===== config.mk =====
export PLATFORM = asap7
export DESIGN_NAME = affine2_pe_cfg_flat
export DESIGN_NICKNAME = d
export VERILOG_FILES = /design/src/rtl/affine2_pe_cfg_if.sv /design/src/rtl/affine2_pe_cfg.sv /design/src/flat_wrapper.sv
export SDC_FILE = /design/constraint.sdc
export NUM_CORES = 1
export LEC_CHECK = 0
export BUFFER_PORTS_ARGS = -buffer_cell BUFx2_ASAP7_75t_R
export CAP_MARGIN = 30
export CORE_MARGIN = 1.5
export CORE_UTILIZATION = 43
export CORNER = BC
export DETAILED_ROUTE_END_ITERATION = 16
export PLACE_DENSITY = 0.69
export SYNTH_ARGS = -nofsm -noshare
export SYNTH_HDL_FRONTEND = slang
export SYNTH_SLANG_ARGS = --single-unit

===== constraint.sdc =====
# times in ps, capacitances in fF
create_clock -name clk -period 1990 [get_ports clk]
set_input_delay 398 -clock clk [delete_from_list [all_inputs] [get_ports clk]]
set_output_delay 398 -clock clk [all_outputs]
set_load 10 [all_outputs]

===== src/rtl/affine2_pe_cfg_if.sv =====
// Link between adjacent affine-gap PEs: query load, target stream, cell values
// and running max travel together from PE k to PE k+1.
interface affine2_pe_cfg_if #(
    parameter int CALC_W = 16,
    parameter int BP_W   = 2,
    parameter int ADDR_W = 10
);
    logic        [BP_W-1:0]   s;
    logic                     s_load;
    logic        [BP_W-1:0]   t;
    logic                     valid;
    logic                     last;
    logic signed [CALC_W-1:0] h;
    logic signed [CALC_W-1:0] f;
    logic signed [CALC_W-1:0] f_hat;
    logic signed [CALC_W-1:0] mx;
    logic        [ADDR_W-1:0] mx_row;
    logic        [ADDR_W-1:0] mx_col;
    logic        [ADDR_W-1:0] row;

    modport master (output s, s_load, t, valid, last, h, f, f_hat, mx, mx_row, mx_col, row);
    modport slave  (input  s, s_load, t, valid, last, h, f, f_hat, mx, mx_row, mx_col, row);
endinterface


===== src/rtl/affine2_pe_cfg.sv =====
// Systolic PE for two-piece affine-gap alignment: holds one query base and scores
// one DP cell per valid target base, with saturating score arithmetic.
module affine2_pe_cfg #(
    parameter int CALC_W   = 16,
    parameter int BP_W     = 2,
    parameter int ADDR_W   = 10,
    parameter int MATCH    = 2,
    parameter int MISMATCH = 4,
    parameter int Q        = 4,
    parameter int E        = 2,
    parameter int QH       = 24,
    parameter int EH       = 1
) (
    input  logic              clk,
    input  logic              reset_i,
    input  logic              en_i,
    input  logic              local_i,
    affine2_pe_cfg_if.slave   up,
    affine2_pe_cfg_if.master  dn,
    output logic [4:0]        dir_out,
    output logic [ADDR_W-1:0] wr_addr_out,
    output logic              busy_out
);
    typedef logic signed [CALC_W-1:0] sc_t;
    typedef enum logic [1:0] {IDLE, RUN, DRAIN} st_t;

    localparam sc_t MAX_V   = {1'b0, {(CALC_W-1){1'b1}}};
    localparam sc_t MIN_V   = {1'b1, {(CALC_W-1){1'b0}}};
    // -2^(W-1) + 2^(W-3): leaves headroom so gap chains never hit the rail early
    localparam sc_t NEG_INF = {3'b101, {(CALC_W-3){1'b0}}};
    localparam sc_t C_E     = sc_t'(E);
    localparam sc_t C_QE    = sc_t'(Q + E);
    localparam sc_t C_EH    = sc_t'(EH);
    localparam sc_t C_QHEH  = sc_t'(QH + EH);
    localparam sc_t C_MA    = sc_t'(MATCH);
    localparam sc_t C_MM    = sc_t'(-MISMATCH);

    function automatic sc_t sat_add(sc_t a, sc_t b);
        logic [CALC_W:0] s;
        s = {a[CALC_W-1], a} + {b[CALC_W-1], b};
        if (s[CALC_W] != s[CALC_W-1]) return s[CALC_W] ? MIN_V : MAX_V;
        return sc_t'(s[CALC_W-1:0]);
    endfunction

    function automatic sc_t sat_sub(sc_t a, sc_t b);
        logic [CALC_W:0] s;
        s = {a[CALC_W-1], a} - {b[CALC_W-1], b};
        if (s[CALC_W] != s[CALC_W-1]) return s[CALC_W] ? MIN_V : MAX_V;
        return sc_t'(s[CALC_W-1:0]);
    endfunction

    function automatic sc_t smax(sc_t a, sc_t b);
        return (a > b) ? a : b;
    endfunction

    st_t               state_q, state_d;
    logic              local_q;
    logic [ADDR_W-1:0] col_q;
    sc_t               e_q, eh_q, hl_q, hd_q;
    logic [BP_W-1:0]   s_q, t_q;
    logic              sl_q, vld_q, last_q;
    sc_t               h_q, f_q, fh_q, mx_q;
    logic [ADDR_W-1:0] mxr_q, mxc_q, row_q, wr_q;
    logic [4:0]        dir_q;

    logic              start, lcl;
    logic [ADDR_W-1:0] c, row_inc;
    sc_t               e_prev, eh_prev, hl, hd, sc;
    sc_t               e_ext, e_opn, e_new, eh_ext, eh_opn, eh_new;
    sc_t               f_ext, f_opn, f_new, fh_ext, fh_opn, fh_new;
    sc_t               d, best, h_new;
    logic [4:0]        dir_new;

    // A valid base outside RUN opens a new target, including straight out of DRAIN.
    always_comb begin
        start   = up.valid && (state_q != RUN);
        lcl     = start ? local_i : local_q;
        c       = start ? '0      : col_q;
        e_prev  = start ? NEG_INF : e_q;
        eh_prev = start ? NEG_INF : eh_q;
        hl      = start ? '0      : hl_q;
        hd      = start ? '0      : hd_q;
        row_inc = up.row + 1'b1;
        sc      = (s_q == up.t) ? C_MA : C_MM;

        e_ext   = sat_sub(e_prev, C_E);
        e_opn   = sat_sub(hl, C_QE);
        e_new   = smax(e_ext, e_opn);
        eh_ext  = sat_sub(eh_prev, C_EH);
        eh_opn  = sat_sub(hl, C_QHEH);
        eh_new  = smax(eh_ext, eh_opn);
        f_ext   = sat_sub(up.f, C_E);
        f_opn   = sat_sub(up.h, C_QE);
        f_new   = smax(f_ext, f_opn);
        fh_ext  = sat_sub(up.f_hat, C_EH);
        fh_opn  = sat_sub(up.h, C_QHEH);
        fh_new  = smax(fh_ext, fh_opn);
        d       = sat_add(hd, sc);

        best    = smax(smax(smax(d, e_new), smax(f_new, eh_new)), fh_new);
        h_new   = (lcl && best < 0) ? '0 : best;

        dir_new = {f_ext >= f_opn, e_ext >= e_opn, 3'b000};
        if      (d      == h_new) dir_new[2:0] = 3'b000;
        else if (e_new  == h_new) dir_new[2:0] = 3'b001;
        else if (f_new  == h_new) dir_new[2:0] = 3'b010;
        else if (eh_new == h_new) dir_new[2:0] = 3'b101;
        else if (fh_new == h_new) dir_new[2:0] = 3'b110;
        else                      dir_new[2:0] = 3'b011;
    end

    always_comb begin
        state_d = state_q;
        case (state_q)
            IDLE, DRAIN: if (up.valid) state_d = up.last ? DRAIN : RUN;
                         else          state_d = IDLE;
            RUN:         if (up.valid && up.last) state_d = DRAIN;
            default:     state_d = IDLE;
        endcase
    end

    always_comb begin
        busy_out = (state_q != IDLE);
    end

    always_ff @(posedge clk or posedge reset_i) begin
        if (reset_i) begin
            state_q <= IDLE;
            local_q <= 1'b0;
            col_q   <= '0;
            e_q     <= NEG_INF;
            eh_q    <= NEG_INF;
            hl_q    <= NEG_INF;
            hd_q    <= '0;
            s_q     <= '0;
            sl_q    <= 1'b0;
            t_q     <= '0;
            vld_q   <= 1'b0;
            last_q  <= 1'b0;
            h_q     <= '0;
            f_q     <= '0;
            fh_q    <= '0;
            mx_q    <= '0;
            mxr_q   <= '0;
            mxc_q   <= '0;
            row_q   <= '0;
            dir_q   <= '0;
            wr_q    <= '0;
        end else if (en_i) begin
            state_q <= state_d;
            if (up.s_load) s_q <= up.s;
            sl_q    <= up.s_load;
            t_q     <= up.t;
            vld_q   <= up.valid;
            last_q  <= up.last;
            row_q   <= row_inc;
            if (up.valid) begin
                col_q   <= c + 1'b1;
                local_q <= lcl;
                e_q     <= e_new;
                eh_q    <= eh_new;
                hl_q    <= h_new;
                hd_q    <= up.h;
                h_q     <= h_new;
                f_q     <= f_new;
                fh_q    <= fh_new;
                dir_q   <= dir_new;
                wr_q    <= c;
            end else begin
                h_q     <= '0;
                f_q     <= '0;
                fh_q    <= '0;
                dir_q   <= '0;
            end
            // Ties keep the upstream max so the earliest row wins.
            if (up.valid && h_new > up.mx) begin
                mx_q  <= h_new;
                mxr_q <= row_inc;
                mxc_q <= c;
            end else begin
                mx_q  <= up.mx;
                mxr_q <= up.mx_row;
                mxc_q <= up.mx_col;
            end
        end
    end

    assign dn.s        = s_q;
    assign dn.s_load   = sl_q;
    assign dn.t        = t_q;
    assign dn.valid    = vld_q;
    assign dn.last     = last_q;
    assign dn.h        = h_q;
    assign dn.f        = f_q;
    assign dn.f_hat    = fh_q;
    assign dn.mx       = mx_q;
    assign dn.mx_row   = mxr_q;
    assign dn.mx_col   = mxc_q;
    assign dn.row      = row_q;
    assign dir_out     = dir_q;
    assign wr_addr_out = wr_q;
endmodule

===== src/flat_wrapper.sv =====
// flat-port wrapper written by rule: the top's interface ports become plain ports
module affine2_pe_cfg_flat 
#(
    parameter int CALC_W   = 16,
    parameter int BP_W     = 2,
    parameter int ADDR_W   = 10,
    parameter int MATCH    = 2,
    parameter int MISMATCH = 4,
    parameter int Q        = 4,
    parameter int E        = 2,
    parameter int QH       = 24,
    parameter int EH       = 1
)
  (clk, reset_i, en_i, local_i, dir_out, wr_addr_out, busy_out, up_s, up_s_load, up_t, up_valid, up_last, up_h, up_f, up_f_hat, up_mx, up_mx_row, up_mx_col, up_row, dn_s, dn_s_load, dn_t, dn_valid, dn_last, dn_h, dn_f, dn_f_hat, dn_mx, dn_mx_row, dn_mx_col, dn_row);
  affine2_pe_cfg_if #(.CALC_W(CALC_W), .BP_W(BP_W), .ADDR_W(ADDR_W)) up_i ();
  affine2_pe_cfg_if #(.CALC_W(CALC_W), .BP_W(BP_W), .ADDR_W(ADDR_W)) dn_i ();
  input  logic clk;
  input  logic reset_i;
  input  logic en_i;
  input  logic local_i;
  output logic [4:0] dir_out;
  output logic [ADDR_W-1:0] wr_addr_out;
  output logic busy_out;
  input wire logic [$bits(up_i.s)-1:0] up_s;
  input wire logic [$bits(up_i.s_load)-1:0] up_s_load;
  input wire logic [$bits(up_i.t)-1:0] up_t;
  input wire logic [$bits(up_i.valid)-1:0] up_valid;
  input wire logic [$bits(up_i.last)-1:0] up_last;
  input wire logic [$bits(up_i.h)-1:0] up_h;
  input wire logic [$bits(up_i.f)-1:0] up_f;
  input wire logic [$bits(up_i.f_hat)-1:0] up_f_hat;
  input wire logic [$bits(up_i.mx)-1:0] up_mx;
  input wire logic [$bits(up_i.mx_row)-1:0] up_mx_row;
  input wire logic [$bits(up_i.mx_col)-1:0] up_mx_col;
  input wire logic [$bits(up_i.row)-1:0] up_row;
  output wire logic [$bits(dn_i.s)-1:0] dn_s;
  output wire logic [$bits(dn_i.s_load)-1:0] dn_s_load;
  output wire logic [$bits(dn_i.t)-1:0] dn_t;
  output wire logic [$bits(dn_i.valid)-1:0] dn_valid;
  output wire logic [$bits(dn_i.last)-1:0] dn_last;
  output wire logic [$bits(dn_i.h)-1:0] dn_h;
  output wire logic [$bits(dn_i.f)-1:0] dn_f;
  output wire logic [$bits(dn_i.f_hat)-1:0] dn_f_hat;
  output wire logic [$bits(dn_i.mx)-1:0] dn_mx;
  output wire logic [$bits(dn_i.mx_row)-1:0] dn_mx_row;
  output wire logic [$bits(dn_i.mx_col)-1:0] dn_mx_col;
  output wire logic [$bits(dn_i.row)-1:0] dn_row;
  assign up_i.s = up_s;
  assign up_i.s_load = up_s_load;
  assign up_i.t = up_t;
  assign up_i.valid = up_valid;
  assign up_i.last = up_last;
  assign up_i.h = up_h;
  assign up_i.f = up_f;
  assign up_i.f_hat = up_f_hat;
  assign up_i.mx = up_mx;
  assign up_i.mx_row = up_mx_row;
  assign up_i.mx_col = up_mx_col;
  assign up_i.row = up_row;
  assign dn_s = dn_i.s;
  assign dn_s_load = dn_i.s_load;
  assign dn_t = dn_i.t;
  assign dn_valid = dn_i.valid;
  assign dn_last = dn_i.last;
  assign dn_h = dn_i.h;
  assign dn_f = dn_i.f;
  assign dn_f_hat = dn_i.f_hat;
  assign dn_mx = dn_i.mx;
  assign dn_mx_row = dn_i.mx_row;
  assign dn_mx_col = dn_i.mx_col;
  assign dn_row = dn_i.row;
  affine2_pe_cfg #(.CALC_W(CALC_W), .BP_W(BP_W), .ADDR_W(ADDR_W), .MATCH(MATCH), .MISMATCH(MISMATCH), .Q(Q), .E(E), .QH(QH), .EH(EH)) u_core (.clk(clk), .reset_i(reset_i), .en_i(en_i), .local_i(local_i), .up(up_i), .dn(dn_i), .dir_out(dir_out), .wr_addr_out(wr_addr_out), .busy_out(busy_out));
endmodule

==> results of run 1 <==
==> per-stage QoR <==
| step | utilization | hold slack [ps] | area [um2] | setup WS (ps) |
|---|---|---|---|---|
| 6_report | 0.468 | 38.1 | 364 | 105 |
| 5_1_grt | 0.468 | 39.0 | 364 | 108 |
| 4_1_cts | 0.467 | 38.2 | 363 | 186 |
| 3_5_place_dp | 0.455 | 38.0 | 353 | 123 |
| 3_3_place_gp | 0.455 | 37.3 | 353 | 140 |
| 2_1_floorplan | - | 36.3 | 344 | 489 |
==> final cells by class <==
class,instances,area (um2),area share
Multi-Input combinational cell,2092,237,0.653
Tie cell,193,8.44,0.0232
Timing Repair Buffer,237,18.5,0.0509
Clock buffer,18,5.48,0.0151
Inverter,209,9.20,0.0253
Sequential cell,193,73.2,0.201
Clock inverter,14,3.83,0.0105
Tap cell,258,7.52,0.0207
==> flip-flops by register name (all words and copies together) (netlist names), 10 cells and up <==
register / flops
u_core.eh_q: 16
u_core.dn.f: 16
u_core.e_q: 16
u_core.dn.mx: 16
u_core.wr_addr_out: 10
u_core.dn.row: 10
u_core.dn.h: 16
u_core.hl_q: 16
u_core.hd_q: 16
u_core.dn.f_hat: 16
u_core.dn.mx_row: 10
u_core.col_q: 10
u_core.dn.mx_col: 10
==> routing by layer <==
layer	vias up	track usage	share of wire
M3	2326	0.219	0.46
M1	10000	-	-
M6	0	0	0
M5	2	0.0218	0.023
M2	15600	0.284	0.38
M7	-	0	0
M4	190	0.0386	0.14
==> cell usage in the layout (no fill, tap or decap), types with 86 or more instances in the layout <==
cell / synthesis / routed
NAND2x1: 170 / 169
OA21x2: 137 / 137
DFFASRHQNx1: 193 / 193
AOI21x1: 97 / 97
INVx1: 208 / 206
XNOR2x2: 135 / 135
BUFx2: 150 / 221
TIEHIx1: 1 / 193
AND3x1: 123 / 123
OR2x2: 86 / 86
OAI21x1: 123 / 123
AO21x1: 213 / 213
NOR2x1: 120 / 120
OR3x1: 110 / 110
AND2x2: 116 / 116
==> path summary, 6_finish.rpt <==
check	from	to	slack [ps]	cells past startpoint
hold / removal	u_core.wr_addr_out[4]$_DFFE_PP0P_	u_core.wr_addr_out[4]$_DFFE_PP0P_	38	1
max in group asynchronous	reset_i	u_core.eh_q[13]$_DFFE_PP1P_	1513	4
hold reg to reg	u_core.wr_addr_out[4]$_DFFE_PP0P_	u_core.wr_addr_out[4]$_DFFE_PP0P_	38	1
min in group asynchronous	reset_i	u_core.dn.row[2]$_DFFE_PP0P_	344	2
setup reg to reg	u_core.state_q[1]$_DFFE_PP0P_	u_core.dn.mx_row[2]$_DFFE_PP0P_	411	34
setup / recovery	up_valid	u_core.dn.mx_row[2]$_DFFE_PP0P_	105	34
==> cell families after synthesis <==
kind of cell	count (synthesis)	share of synthesized area
compound gates	937	0.339
simple gates	920	0.259
buf+inv	409	0.0752
xor+xnor	197	0.0941
flops	193	0.218
fa+ha+maj	38	0.0153
other cells	1	0.000130
==> results.yml, run 1 <==
routing:
  drt_iter0_markers: 838
  route.detailed.drc: 0
  wl_per_cell_um: 2.98
  route.final.wire_length_um: 9560
  drtPass1Iterations: 5
  vias: 28100
  ant_nets: 0
  wl_m2_um: 3600
  wl_m4_um: 1340
  m3WireLength_um: 4410
  avgViaCountPerCell: 8.75
sta:
  period_minus_slack_ps: 1885
  hold_violations: 0
  fmax_ghz: 0.531
  slew_viol_final: 0
  slew_headroom: 0.0964
  finalCritPeriodShare: 0.947
  tightest_slew_ps: 289
  setup_viol: 0
  setup_tns_ps: 0
  rsz0062_at_grt: "no"
  clock_skew_ps: 11.8
global_route:
  grt_pass1_vias: 23300
  grtUsageTotal: 0.115
  grt_max_degree: 114
  grt-ovfl-total: 0
  grt_pass1_wl_um: 13900
final_layout:
  nets: 3050
  fin_cells: 3214
  drive_gt1_frac: 0.340
  area.growth.synth_to_final_pct: 8.26
  fillers: 4065
  antenna_cells: 0
floorplanning:
  die_height_um: 30.9
  die-area_um2: 958
  rows: 103
  die_w_um: 30.9
  core_um2: 776
  initial_core_util: 0.433
  ios: 222
synth:
  yosysSeqAreaShare: 0.218
  yosysMostFrequentCell: "AO21x1"
  yosysWarnings: 1
  synth-main-ff-cell: "DFFASRHQNx1"
  synth_common_cells: "AO21x1, INVx1, DFFASRHQNx1"
  synth_top_area_share: 0.218
  syn-instance-count: 2695
  yosysTopAreaCell: "DFFASRHQNx1"
  syn_area_um2: 336
  synth_area_leaders: "DFFASRHQNx1, XNOR2x2, AO21x1, NAND2x1, OAI21x1"
  ys_ff_latch: 193
  synth_cell_types: 56
  synthArstFlopShare: 1.00
  synth_area_per_cell_um2: 0.125
worst_setup_path:
  max_stage_delay_ps: 94
  cp-start-kind: "input pin"
  critical_path_class: "in -> reg"
  path_buf_inv: 2
  crit_family: "compound AO/OA/AOI/OAI gates"
  path_max_fanout: 93
  required_ps: 2036
  cp.arrival_ps: 1931
  cp-end-kind: "flip-flop"
  slowest_stage: "AOI221x1"
flow_run:
  max-cap-violations: 0
placed_design:
  portBuffers: 221
  dp.cells: 3179
  hpwl_um: 7200
  gp_congestion: 0.626
cts:
  cts_buffers: 17
  cts_resized: 0
  clock-root-buffer: "BUFx8"
  cts_tree: "built"
  cts_setup_buffers: 0
  worstSkewPairLatency_ps: 69
  cts_buffer_depth: 2
  clk_pin_slew_ps: 16
  h-tree-depth: 4
  cts_hold_buf: 0
  cts.sinks: 193
worst_hold_path:
  hold_path_class: "reg -> reg"
run_status:
  status: "finished clean"
Power of run 1 is not shown: default switching activity piles up to over one toggle a cycle in this logic, so the estimate is an artifact.
==> run 2, diff against run 1 <==
--- a/config.mk
+++ b/config.mk
@@ -5,13 +5,13 @@
 export SDC_FILE = /design/constraint.sdc
 export NUM_CORES = 1
 export LEC_CHECK = 0
-export BUFFER_PORTS_ARGS = -buffer_cell BUFx2_ASAP7_75t_R
 export CAP_MARGIN = 30
 export CORE_MARGIN = 1.5
-export CORE_UTILIZATION = 43
+export CORE_UTILIZATION = 55
 export CORNER = BC
 export DETAILED_ROUTE_END_ITERATION = 16
-export PLACE_DENSITY = 0.69
+export DONT_BUFFER_PORTS = 1
+export PLACE_DENSITY = 0.79
 export SYNTH_ARGS = -nofsm -noshare
 export SYNTH_HDL_FRONTEND = slang
 export SYNTH_SLANG_ARGS = --single-unit
==> run 2 against run 1 <==
First-iteration DRC count shrank 0.12%. Global-route usage increased by 2.4 points. Sequential share of layout area grew 1.1 points. Largest cell class unchanged. Critical path type unchanged.
==> results.yml, run 2 (synthesis gave the netlist of run 1 again) <==
sta:
  setup_tns_ps: 0
  slew_headroom: 0.285
  setup_viol: 0
  fmax_ghz: 0.552
  finalCritPeriodShare: 0.910
  tightest_slew_ps: 229
  clock_skew_ps: 22.3
  slew_viol_final: 0
  period_minus_slack_ps: 1811
  hold_violations: 0
  rsz0062_at_grt: "no"
cts:
  clk_pin_slew_ps: 13
  clock-root-buffer: "BUFx8"
  cts_buffers: 17
  cts.sinks: 193
  cts_buffer_depth: 2
  h-tree-depth: 4
  cts_resized: 0
  cts_tree: "built"
  cts_hold_buf: 0
  cts_setup_buffers: 0
  worstSkewPairLatency_ps: 77
final_layout:
  drive_gt1_frac: 0.287
  area.growth.synth_to_final_pct: 2.63
  antenna_cells: 0
  nets: 2829
  final_common_cell: "AO21x1"
  final_util: 0.569
  fillers: 3053
  regArea_um2: 73.2
  multi_input_area_um2: 237
  final_cell_mix: "AO21x1, INVx1, DFFASRHQNx1, TIEHIx1, NAND2x1"
routing:
  ant_nets: 0
  route.detailed.drc: 0
  vias: 27600
  route.final.wire_length_um: 9200
  wl_per_cell_um: 3.15
  drtPass1Iterations: 4
  avgViaCountPerCell: 9.45
  drt_iter0_markers: 837
global_route:
  grt_pass1_wl_um: 13500
  grt_max_degree: 112
  grt-ovfl-total: 0
  grtUsageTotal: 0.139
  grt_pass1_vias: 23400
placed_design:
  portBuffers: 0
  gp_congestion: 0.641
  hpwl_um: 7040
worst_setup_path:
  critical_path_class: "in -> reg"
  r2r_cells: 39
  max_stage_delay_ps: 141
  cp-start-kind: "input pin"
  path_max_fanout: 37
  required_ps: 2041
  cp.arrival_ps: 1863
  cp-end-kind: "flip-flop"
  slowest_stage: "FAx1"
run_status:
  status: "finished clean"
flow_run:
  max-cap-violations: 0
floorplanning:
  initial_core_util: 0.554
  die_w_um: 27.7
  die_height_um: 27.7
  ios: 222
  rows: 91
  core_um2: 606
  die-area_um2: 768
worst_hold_path:
  hold_path_class: "reg -> reg"
  worstHoldPathCells: 1
run 2: cell types whose count changed in the layout (fill, tap and decap cells not counted), sizes merged:
cell	delta
CKINVDC	-2
BUF	-220
INV	+1
run 2: layer usage:
layer,routed length [um],share of wire,GRT usage
M2,3020,0.33,0.316
M3,4470,0.49,0.280
M4,1430,0.15,0.0531
M5,277,0.030,0.0298
M6,8,0.00087,0
M7,0,0,0
run 2: worst paths after layout:
| check | start | to | slack (ps) |
|---|---|---|---|
| max reg2reg | u_core.dn.s[1]$_DFFE_PP0P_ | u_core.dn.mx_row[8]$_DFFE_PP0P_ | 445 |
| min in group asynchronous | reset_i | u_core.e_q[11]$_DFFE_PP0P_ | 331 |
| min reg2reg | u_core.dn.f_hat[5]$_DFFE_PP0P_ | u_core.dn.f_hat[5]$_DFFE_PP0P_ | 38 |
| min | u_core.dn.f_hat[5]$_DFFE_PP0P_ | u_core.dn.f_hat[5]$_DFFE_PP0P_ | 38 |
| max | up_t[1] | u_core.dn.mx_row[8]$_DFFE_PP0P_ | 179 |
| max in group asynchronous | reset_i | u_core.hd_q[3]$_DFFE_PP0P_ | 1528 |
run 2: area by class of cell:
class	instances	share of cell area
Clock buffer	19	0.0164
Timing Repair Buffer	16	0.00694
Tap cell	182	0.0154
Tie cell	193	0.0245
Sequential cell	193	0.212
Clock inverter	13	0.00888
Inverter	209	0.0267
Multi-Input combinational cell	2092	0.689
run 2: through the flow:
stage	worst slack, ps	instances	area, um2	hold WS (ps)
4_1_cts	227	2915	344	38.3
3_3_place_gp	191	2880	335	37.6
3_5_place_dp	161	2883	335	38.1
6_report	179	2917	345	37.9
2_1_floorplan	489	2887	344	36.3
5_1_grt	152	2917	345	39.5
run 2: critical path, delay by kind of cell:
| family | cells | cell delay, ps |
|---|---|---|
| AOI/OAI and AO/OA | 16 | 571 |
| xor gates and xnor gates | 2 | 50 |
| adders and majority gates | 4 | 213 |
| buffers and inverters | 4 | 97 |
| and+or+nand+nor | 13 | 478 |
Power of run 2 is left out for the same reason.
